[config.mk]
export PLATFORM = ihp-sg13g2
export DESIGN_NAME = nibble_arbiter
export DESIGN_NICKNAME = d
export VERILOG_FILES = /design/src/rtl/nibble_arb_pkg.sv /design/src/rtl/nibble_arb_tagpipe.sv /design/src/rtl/nibble_arbiter.sv
export SDC_FILE = /design/constraint.sdc
export NUM_CORES = 1
export LEC_CHECK = 0
export BUFFER_PORTS_ARGS = -buffer_cell sg13g2_buf_2
export CAP_MARGIN = 15
export CORE_MARGIN = 22
export CORE_UTILIZATION = 45
export CTS_CLUSTER_SIZE = 6
export DETAILED_ROUTE_END_ITERATION = 8
export GPL_TIMING_DRIVEN = 0
export PLACE_DENSITY = 0.76
export SLEW_MARGIN = 20
export SYNTH_ARGS = -nofsm -noshare
export SYNTH_HDL_FRONTEND = slang
export SYNTH_SLANG_ARGS = --single-unit
[constraint.sdc]
create_clock -name CLK -period 1.6 [get_ports CLK]
set_input_delay 0.32 -clock CLK [delete_from_list [all_inputs] [get_ports CLK]]
set_output_delay 0.32 -clock CLK [all_outputs]
set_load 0.05 [all_outputs]
[src/rtl/nibble_arb_pkg.sv]
// ============================================================================
// Module   : nibble_arb_pkg
// Purpose  : Shared types and constants for the nibble_top request arbiter:
//            FSM state encoding, requester-id width, default datapath latency
//            and the operand bundle carried onto the datapath inputs.
// Revision : 1.0  initial release
// ============================================================================
`default_nettype none

package nibble_arb_pkg;

  // Ownership FSM: IDLE arbitrates, OWNi locks the datapath to requester i
  typedef enum logic [1:0] {
    ST_IDLE = 2'd0,
    ST_OWN0 = 2'd1,
    ST_OWN1 = 2'd2
  } arb_state_e;

  localparam int NB_ARB_IDW        = 1;
  localparam int NB_ARB_DP_LATENCY = 3;

  // One requester's operation as presented to nibble_top
  typedef struct packed {
    logic [31:0] data_a;
    logic [31:0] data_b;
    logic [11:0] sel_a;
    logic [11:0] sel_b;
    logic [3:0]  sel_ab;
  } arb_op_t;

  // Requester id to one-hot response/grant vector
  function automatic logic [1:0] id_to_onehot(input logic [NB_ARB_IDW-1:0] id);
    return 2'b01 << id;
  endfunction

endpackage

`default_nettype wire

[src/rtl/nibble_arb_tagpipe.sv]
// ============================================================================
// Module   : nibble_arb_tagpipe
// Purpose  : DP_LATENCY-stage {valid,id} shift register that travels beside
//            the nibble_top pipeline so each returning result can be routed
//            to the requester that issued it. Synchronous active-low clear.
// Revision : 1.0  initial release
// ============================================================================
`default_nettype none

module nibble_arb_tagpipe
  import nibble_arb_pkg::*;
#(
  parameter int DP_LATENCY = NB_ARB_DP_LATENCY
) (
  input  logic                  CLK,
  input  logic                  RESET_L,
  input  logic                  IN_VALID,
  input  logic [NB_ARB_IDW-1:0] IN_ID,
  output logic                  OUT_VALID,
  output logic [NB_ARB_IDW-1:0] OUT_ID
);

  logic [DP_LATENCY-1:0]                 valid_d, valid_q;
  logic [DP_LATENCY-1:0][NB_ARB_IDW-1:0] id_d, id_q;

  // Next stage contents: new tag enters stage 0, every other stage shifts up
  always_comb begin
    valid_d    = valid_q;
    id_d       = id_q;
    valid_d[0] = IN_VALID;
    id_d[0]    = IN_ID;
    for (int k = 1; k < DP_LATENCY; k++) begin
      valid_d[k] = valid_q[k-1];
      id_d[k]    = id_q[k-1];
    end
  end

  // Stage registers; reset discards every in-flight tag
  always_ff @(posedge CLK) begin
    if (!RESET_L) begin
      valid_q <= '0;
      id_q    <= '0;
    end else begin
      valid_q <= valid_d;
      id_q    <= id_d;
    end
  end

  assign OUT_VALID = valid_q[DP_LATENCY-1];
  assign OUT_ID    = id_q[DP_LATENCY-1];

endmodule

`default_nettype wire

[src/rtl/nibble_arbiter.sv]
// ============================================================================
// Module   : nibble_arbiter
// Purpose  : Shares one nibble_top datapath between two requesters with a
//            REQ/GNT handshake, LOCK for back-to-back ownership, registered
//            operand issue and tagged routing of results back to the owner.
//            Build option NIBBLE_ARB_RR_EN: round-robin IDLE arbitration;
//            when undefined, requester 0 has fixed priority.
// Revision : 1.0  initial release
// ============================================================================
`default_nettype none

module nibble_arbiter
  import nibble_arb_pkg::*;
#(
  parameter int DP_LATENCY = NB_ARB_DP_LATENCY
) (
  input  logic        CLK,
  input  logic        RESET_L,
  input  logic [1:0]  REQ,
  input  logic [1:0]  LOCK,
  input  logic [31:0] DATA_A0,
  input  logic [31:0] DATA_A1,
  input  logic [31:0] DATA_B0,
  input  logic [31:0] DATA_B1,
  input  logic [11:0] SEL_A0,
  input  logic [11:0] SEL_A1,
  input  logic [11:0] SEL_B0,
  input  logic [11:0] SEL_B1,
  input  logic [3:0]  SEL_AB0,
  input  logic [3:0]  SEL_AB1,
  output logic [1:0]  GNT,
  output logic [31:0] DP_DATA_A,
  output logic [31:0] DP_DATA_B,
  output logic [11:0] DP_SEL_A,
  output logic [11:0] DP_SEL_B,
  output logic [3:0]  DP_SEL_AB,
  input  logic [3:0]  DP_DATA_OUT,
  output logic [1:0]  RESP_VALID,
  output logic [3:0]  RESP_DATA
);

  arb_state_e            state_d, state_q;
  logic [1:0]            gnt;
  logic                  accept;
  logic [NB_ARB_IDW-1:0] acc_id;
  arb_op_t               op0, op1;
  arb_op_t               dp_d, dp_q;
  logic                  tp_valid;
  logic [NB_ARB_IDW-1:0] tp_id;
  logic [1:0]            resp_valid_d, resp_valid_q;
  logic [3:0]            resp_data_d, resp_data_q;

`ifdef NIBBLE_ARB_RR_EN
  // rr_q==1 means requester 1 wins the next IDLE tie
  logic rr_d, rr_q;
`endif

  assign op0 = '{data_a: DATA_A0, data_b: DATA_B0, sel_a: SEL_A0,
                 sel_b: SEL_B0, sel_ab: SEL_AB0};
  assign op1 = '{data_a: DATA_A1, data_b: DATA_B1, sel_a: SEL_A1,
                 sel_b: SEL_B1, sel_ab: SEL_AB1};

  // Grant selection and ownership FSM next state
  always_comb begin
    gnt     = 2'b00;
    state_d = state_q;
    case (state_q)
      ST_IDLE: begin
`ifdef NIBBLE_ARB_RR_EN
        if (REQ == 2'b11) gnt = rr_q ? 2'b10 : 2'b01;
        else              gnt = REQ;
`else
        if (REQ[0])      gnt = 2'b01;
        else if (REQ[1]) gnt = 2'b10;
`endif
      end
      // An owner that drops REQ gets no grant: the cycle is a bubble
      ST_OWN0: gnt = {1'b0, REQ[0]};
      ST_OWN1: gnt = {REQ[1], 1'b0};
      default: gnt = 2'b00;
    endcase
    if (!RESET_L) gnt = 2'b00;

    accept = |(REQ & gnt);
    acc_id = gnt[1];

    case (state_q)
      ST_IDLE: if (accept && LOCK[acc_id]) state_d = acc_id ? ST_OWN1 : ST_OWN0;
      ST_OWN0: if (!REQ[0] || !LOCK[0])    state_d = ST_IDLE;
      ST_OWN1: if (!REQ[1] || !LOCK[1])    state_d = ST_IDLE;
      default: state_d = ST_IDLE;
    endcase
  end

`ifdef NIBBLE_ARB_RR_EN
  // Pointer moves away from whoever won an IDLE arbitration; frozen while owned
  always_comb begin
    rr_d = rr_q;
    if (state_q == ST_IDLE && accept) rr_d = ~acc_id;
  end

  // Round-robin pointer register, requester 0 preferred out of reset
  always_ff @(posedge CLK) begin
    if (!RESET_L) rr_q <= 1'b0;
    else          rr_q <= rr_d;
  end
`endif

  // Datapath operands: load the winner's operation, otherwise hold
  always_comb begin
    dp_d = dp_q;
    if (accept) dp_d = acc_id ? op1 : op0;
  end

  // Result routing: the oldest tag lines up with DP_DATA_OUT
  always_comb begin
    resp_valid_d = 2'b00;
    resp_data_d  = 4'h0;
    if (tp_valid) begin
      resp_valid_d = id_to_onehot(tp_id);
      resp_data_d  = DP_DATA_OUT;
    end
  end

  // FSM, datapath operand and response registers
  always_ff @(posedge CLK) begin
    if (!RESET_L) begin
      state_q      <= ST_IDLE;
      dp_q         <= '0;
      resp_valid_q <= 2'b00;
      resp_data_q  <= 4'h0;
    end else begin
      state_q      <= state_d;
      dp_q         <= dp_d;
      resp_valid_q <= resp_valid_d;
      resp_data_q  <= resp_data_d;
    end
  end

  nibble_arb_tagpipe #(
    .DP_LATENCY (DP_LATENCY)
  ) u_tagpipe (
    .CLK       (CLK),
    .RESET_L   (RESET_L),
    .IN_VALID  (accept),
    .IN_ID     (acc_id),
    .OUT_VALID (tp_valid),
    .OUT_ID    (tp_id)
  );

  assign GNT        = gnt;
  assign DP_DATA_A  = dp_q.data_a;
  assign DP_DATA_B  = dp_q.data_b;
  assign DP_SEL_A   = dp_q.sel_a;
  assign DP_SEL_B   = dp_q.sel_b;
  assign DP_SEL_AB  = dp_q.sel_ab;
  assign RESP_VALID = resp_valid_q;
  assign RESP_DATA  = resp_data_q;

endmodule

`default_nettype wire

==> impl_metrics.yaml, run 1 <==
synth:
  syn_area_sq_um: 10400
  yosysWarnings: 1
  ys_seq_area_share_pct: 49.8
  ys_types: 17
  yosys_register_bits: 106
  synth.avg_cell_area_sq_um: 16.5
  synthCells: 633
floorplanning:
  die_x_um: 196
  core_sq_um: 23000
  start_util_pct: 45.4
  die_h_um: 196
  io_pins: 294
  fp.dieArea_sq_um: 38500
  tap_cells: 0
  rows: 40
timing:
  fin_hold_ws_ns: 0.171
  worst-slew-pin-transition_ns: 0.267
  max_freq_mhz: 676
  finalSetupViolCount: 0
  finalWorstSetupSlack_ns: 0.121
  finalCriticalPeriod_ns: 1.48
  slew_violations: 0
  slew-limit-headroom_pct: 89.3
  drv_fanout: 1
  finClkSkew_ns: 0.00426
  finalCritPeriodShare_pct: 92.4
  rsz0062_at_grt: "false"
  hold_viol_final: 0
placement:
  io_buffers: 292
  place_congestion: 0.620
  preCtsSetupSlack_ns: -0.507
  hpwl_mm: 24.3
  dp.cells: 1071
finish:
  multi_input_area_sq_um: 3610
  stdcell_count: 1094
  num_antenna_cells: 0
  n_fill_cell: 1212
  drive_gt1_share_pct: 35.8
  seq_area_sq_um: 5190
  area_growth_syn_to_layout_pct: 43.8
  nets: 1284
grt:
  grt_pass1_wl_mm: 41.6
  antenna_found_initial: 0
  globalRouteOverflowTotal: 0
  grt_max_degree: 17
  grt_pass1_vias: 5520
  grt_usage_pct: 9.79
clock_tree:
  cts_tree: "done"
  clkLatencyLatePin_ns: 0.29
  path_clk_slew_ns: 0.03
  cts_inserted_buffers: 17
  cts_buffer_depth: 2
  htreeDepth: 4
  cts-root-buf: "buf_8"
  postCtsHoldBufs: 0
  clock_sinks: 106
pwr:
  p_per_area_nw_per_um2: 492
  p_leak_nw: 603
  power_mw: 7.37
  max-vdd-ir-drop_uv: 7260
detailed_routing:
  final_antenna_net_count: 0
  drt-pass1-iter-count: 4
  drt_iter0_markers: 250
  drcViolationCount: 0
  wl_mm: 28.5
  vias_per_cell: 4.72
  wl_per_cell_um: 26.0
  via_count: 5161
worst_setup_path:
  cp.required_ns: 1.28
  crit_type: "reg -> out"
  crit_arrival_ns: 1.16
  startpoint: "state_q[0]"
  path_max_fanout: 8
  r2r_start: "state_q[0]"
  cp.depth: 8
  endpoint_kind: "primary output"
  reg2reg_depth: 7
  cp_top_family: "buffers and inverters"
  crit_chain: "nor2b_2 > buf_8 > buf_16 > buf_16 > buf_16 > buf_8 > and3_2 > buf_8"
  cp_slowest_cell: "dfrbpq_1"
  crit_buf_inv: 6
  r2r_setup_slack_ns: 0.32
  critPathLaunchType: "flop"
  cpPeakStageDelay_ns: 0.18
run:
  maxCapViolations: 0
hold_path:
  hp-class: "in -> reg"
  min_from: "DP_DATA_OUT[3]"
  hold_depth: 2
run_status:
  outcome: "complete, but fails checks"
  failed_checks: "fanout limit"
==> power breakdown <==
group | internal [mW] | switching [mW] | total [mW]
clock | 1.51 | 0.768 | 2.27
combinational | 0.534 | 0.712 | 1.25
sequential | 3.80 | 0.0561 | 3.85
==> routing by layer <==
metal,track usage (%),wire (um)
Metal2,23.2,14500
Metal3,16.7,13500
Metal4,0,420
Metal5,0,0
==> worst paths after layout <==
| check | endpoint |
|---|---|
| hold / removal | RESP_DATA[3] |
| hold reg to reg | RESP_VALID[0] |
| setup reg to reg | DP_DATA_A[24] |
| setup / recovery | GNT[1] |
==> cell usage in the layout (no fill, tap or decap), drive strengths merged <==
cell and n:
a21oi 92, and2 13, and3 2, buf 395
dfrbpq 106, inv 191, mux2 92, nand2b 1
nor2b 3, o21ai 93, tiehi 106
==> cells by family after synthesis <==
kind of cell	count (synthesis)	share of synthesized area [%]
other	1	0.0696
flip-flops	106	49.8
buffers and inverters	230	15.5
multiplexers	92	16.8
AO/OA/AOI/OAI	185	16.1
AND/OR/NAND/NOR	19	1.76
==> through the flow <==
step	setup TNS [ns]	util, %	instance area [sq um]
finish	0	65.2	15000
global route	0	65.2	15000
CTS	0	65.1	15000
detailed placement	-9.02	61.5	14100
global placement	0	60.2	13800
floorplan	0	-	11200
==> worst reg2reg max path: stages (launching register included) <==
cell and delay [ns]:
dfrbpq_1 0.18, nor2b_2 0.06, buf_8 0.08, buf_1 0.16, buf_8 0.12, buf_1 0.21, mux2_1 0.24, a21oi_1 0.09
==> area by class of cell <==
type | count | area share [%]
multi-input cells | 296 | 24.1
inverters | 185 | 6.71
tie cells | 106 | 5.13
clock buffers | 17 | 5.00
repair buffers | 334 | 20.2
clock inverters | 6 | 0.218
flip-flops and latches | 106 | 34.6
plain buffers | 44 | 4.05
==> cells in the mapped netlist (all sizes together) <==
cell	n	area (sq um)
nor2b	3	30.8
nand2b	1	9.07
inv	185	1010
o21ai	93	844
and2	13	118
and3	2	25.4
a21oi	92	835
buf	45	615
mux2	92	1750
dfrbpq	106	5190
tiehi	1	7.26
==> registers in the layout, indices dropped and copies added, names as in the netlist <==
register           count
u_tagpipe.valid_q      3
RESP_VALID             2
DP_DATA_B             32
DP_SEL_A              12
DP_SEL_B              12
DP_DATA_A             32
u_tagpipe.OUT_ID       1
RESP_DATA              4
state_q                2
u_tagpipe.id_d         2
DP_SEL_AB              4
==> repair_timing <==
action                     CTS  global route
resized for setup           10             2
hold endpoints to repair     0             0
setup endpoints to repair    2             1
setup buffers                1             0
Power figures use the tool's default switching activity.
==> run 2, diff against run 1 <==
--- a/config.mk
+++ b/config.mk
@@ -5,14 +5,16 @@
 export SDC_FILE = /design/constraint.sdc
 export NUM_CORES = 1
 export LEC_CHECK = 0
+export ABC_AREA = 1
 export BUFFER_PORTS_ARGS = -buffer_cell sg13g2_buf_2
-export CAP_MARGIN = 15
+export CAP_MARGIN = 0
 export CORE_MARGIN = 22
 export CORE_UTILIZATION = 45
 export CTS_CLUSTER_SIZE = 6
 export DETAILED_ROUTE_END_ITERATION = 8
 export GPL_TIMING_DRIVEN = 0
-export PLACE_DENSITY = 0.76
+export HOLD_SLACK_MARGIN = 0.12
+export PLACE_DENSITY = 0.79
 export SLEW_MARGIN = 20
 export SYNTH_ARGS = -nofsm -noshare
 export SYNTH_HDL_FRONTEND = slang
==> run 2 against run 1 <==
The flow still finishes with violations (fanout limit). Cell area is 10% lower. Wire length is 3.6% lower. Synthesized area is 14% lower. Worst hold slack better by 0.0058 ns. Register-to-register slack worse by 0.21 ns. Die area is 11% lower. Sequential power hardly changed. Clock power hardly changed. Fmax is 0.64% lower. Critical endpoint is now DP_SEL_A[7].
==> impl_metrics.yaml, run 2 <==
run_status:
  outcome: "complete, but fails checks"
  failed_checks: "fanout limit"
clock_tree:
  cts_buffer_depth: 2
  cts-root-buf: "buf_8"
  cts_inserted_buffers: 17
  htreeDepth: 4
  path_clk_slew_ns: 0.03
  clkLatencyLatePin_ns: 0.29
  postCtsHoldBufs: 0
  clock_sinks: 106
  cts_tree: "done"
  post-cts-setup-buffers: 0
hold_path:
  hold-path-endpoint: "RESP_DATA[0]"
  hold_depth: 2
  min_from: "DP_DATA_OUT[0]"
  hp-class: "in -> reg"
timing:
  finalWorstSetupSlack_ns: 0.112
  worst-slew-pin-transition_ns: 0.207
  hold_viol_final: 0
  finalSetupViolCount: 0
  finalCriticalPeriod_ns: 1.49
  fin_hold_ws_ns: 0.177
  slew-limit-headroom_pct: 91.7
  max_freq_mhz: 672
  finClkSkew_ns: 0.00332
  fin_setup_tns_ns: 0
  rsz0062_at_grt: "false"
  slew_violations: 0
  drv_fanout: 1
  finalCritPeriodShare_pct: 93.0
floorplanning:
  io_pins: 294
  start_util_pct: 45.5
  fp.dieArea_sq_um: 34300
  core_sq_um: 19700
  rows: 37
  tap_cells: 0
  die_h_um: 185
  die_x_um: 185
worst_setup_path:
  path_common_cell: "buf_8"
  r2r_start: "state_q[1]"
  cp_slowest_cell: "dfrbpq_1"
  crit_type: "reg -> reg"
  cp_top_family: "buffers and inverters"
  r2r-end: "DP_SEL_A[7]"
  cpPeakStageDelay_ns: 0.21
  crit_buf_inv: 5
  path_max_fanout: 8
  critPathLaunchType: "flop"
  reg2reg_depth: 10
  crit_arrival_ns: 1.66
  endpoint_kind: "flop"
  cp.required_ns: 1.77
  crit_chain: "inv_1 > nand2_2 > a21oi_2 > buf_8 > buf_2 > buf_8 > buf_1 > nor2b_1 > a221oi_1 > nor2_1"
  r2r_setup_slack_ns: 0.11
synth:
  synth-xor-area-share_pct: 0
  synth_area_leaders: "dfrbpq_1, a221oi_1, nor2b_1"
  synthMuxAreaShare_pct: 0
  yosys_register_bits: 106
  yosys_most_used_dff: "dfrbpq_1"
  yosysWarnings: 1
  ys_types: 20
  yosys.area_share.simple_pct: 19.2
  yosysTopAreaCell: "dfrbpq_1"
  synth_top_area_share_pct: 58.0
  synth_compound_area_share_pct: 15.2
  synth.most_common_cell: "dfrbpq_1"
  ys_seq_area_share_pct: 58.0
  synthCells: 466
  synth.avg_cell_area_sq_um: 19.2
  syn_area_sq_um: 8960
  yosys-top-cells-count: "dfrbpq_1, nor2_1, nor2b_1"
  synth_comb_area_leader: "simple AND/OR/NAND/NOR gates"
pwr:
  max-vdd-ir-drop_uv: 17800
  p_leak_nw: 490
  p_per_area_nw_per_um2: 522
  power_frac_clock_pct: 32.0
  combPwrFrac_pct: 13.5
  p_seq_share_pct: 54.4
  switching_share_pct: 19.2
  switchingPower_mw: 1.35
  p_int_mw: 5.67
finish:
  nets: 1115
  num_antenna_cells: 0
  drive_gt1_share_pct: 37.4
  finalCoreUtilization_pct: 68.3
  finish.instance_area_sq_um: 13400
  layout.cells.most_common_list: "buf_2, dfrbpq_1, tiehi"
  final_common_cell: "buf_2"
  area_growth_syn_to_layout_pct: 50.0
detailed_routing:
  via_count: 4975
  wl_mm: 27.4
  wl_per_cell_um: 29.7
  drcViolationCount: 0
  vias_per_cell: 5.38
  drt-pass1-iter-count: 5
  drt_iter0_markers: 356
  final_antenna_net_count: 0
placement:
  preCtsSetupSlack_ns: -0.124
  dpl_cell_area_sq_um: 12700
  hpwl_mm: 23.6
  place_congestion: 0.618
  io_buffers: 292
run:
  maxCapViolations: 0
grt:
  globalRouteOverflowTotal: 0
  grt_usage_pct: 10.5
  grt_pass1_wl_mm: 39.1
  grt_max_degree: 17
  antenna_found_initial: 0
  grt_pass1_vias: 5124
## run 2: cell types whose count changed in the layout (fill, tap and decap cells not counted), moves of 47 or more
cell | previous run | this run
a21oi_1 | 92 | 1
a221oi_1 | 0 | 92
inv_1 | 191 | 18
mux2_1 | 47 | 0
nor2_1 | 0 | 97
nor2b_1 | 2 | 97
o21ai_1 | 93 | 0
## run 2: how the worst max path moves through the flow
stage / slack [ns] / depth (start not counted) / endpoint / start
after global placement: 0.23 / 8 / GNT[1] / RESET_L
after detailed placement: -0.12 / 10 / DP_SEL_A[7] / REQ[0]
after floorplan: 0.35 / 7 / GNT[1] / RESET_L
after CTS: 0.04 / 10 / DP_DATA_A[23] / state_q[1]
final: 0.11 / 10 / DP_SEL_A[7] / state_q[1]
after global routing: 0.01 / 10 / DP_SEL_A[7] / state_q[1]
## run 2: layer usage
layer / track usage [%] / wire length [um] / up-vias
Metal1: - / - / 2556
Metal2: 26.1 / 14000 / 2250
Metal3: 16.8 / 12500 / 166
Metal4: 0.133 / 888 / 3
Metal5: 0 / 12 / -
## run 2: power by group through the flow
stage                     logic (mW)  clock network, mW  registers, mW
after global routing            1.01               2.38           3.82
after floorplan                0.319                  0           4.07
final                          0.950               2.25           3.82
after detailed placement       0.945                  0           3.85
after CTS                      0.947               2.29           3.82
after global placement         0.896                  0           3.84
## run 2: cell families (layout without fill, tap and decap cells)
family / count (synthesis) / after routing
AND/OR/NAND/NOR: 209 / 209
flip-flops: 106 / 106
AO/OA/AOI/OAI: 94 / 94
buffers and inverters: 56 / 410
other: 1 / 106
## run 2: area by class of cell
| type | instances | area, sq um |
|---|---|---|
| Buffer | 42 | 591 |
| Sequential cell | 106 | 5190 |
| Fill cell | 951 | 6230 |
| Timing Repair Buffer | 331 | 2940 |
| Multi-Input combinational cell | 303 | 3080 |
| Clock inverter | 6 | 32.7 |
| Clock buffer | 17 | 749 |
| Inverter | 14 | 83.5 |
| Tie cell | 106 | 769 |
## run 2: per-stage QoR
step | cells | total power [mW]
3_5_place_dp | 902 | 4.79
5_1_grt | 925 | 7.22
6_report | 925 | 7.02
3_3_place_gp | 863 | 4.74
4_1_cts | 925 | 7.05
2_1_floorplan | 571 | 4.39
## run 2: what timing repair did
| item | 4_1_cts | 5_1_grt |
|---|---|---|
| resized for setup | 1 | 1 |
| endpoints found under the setup margin | 3 | 40 |
| hold endpoints to repair | 0 | 0 |
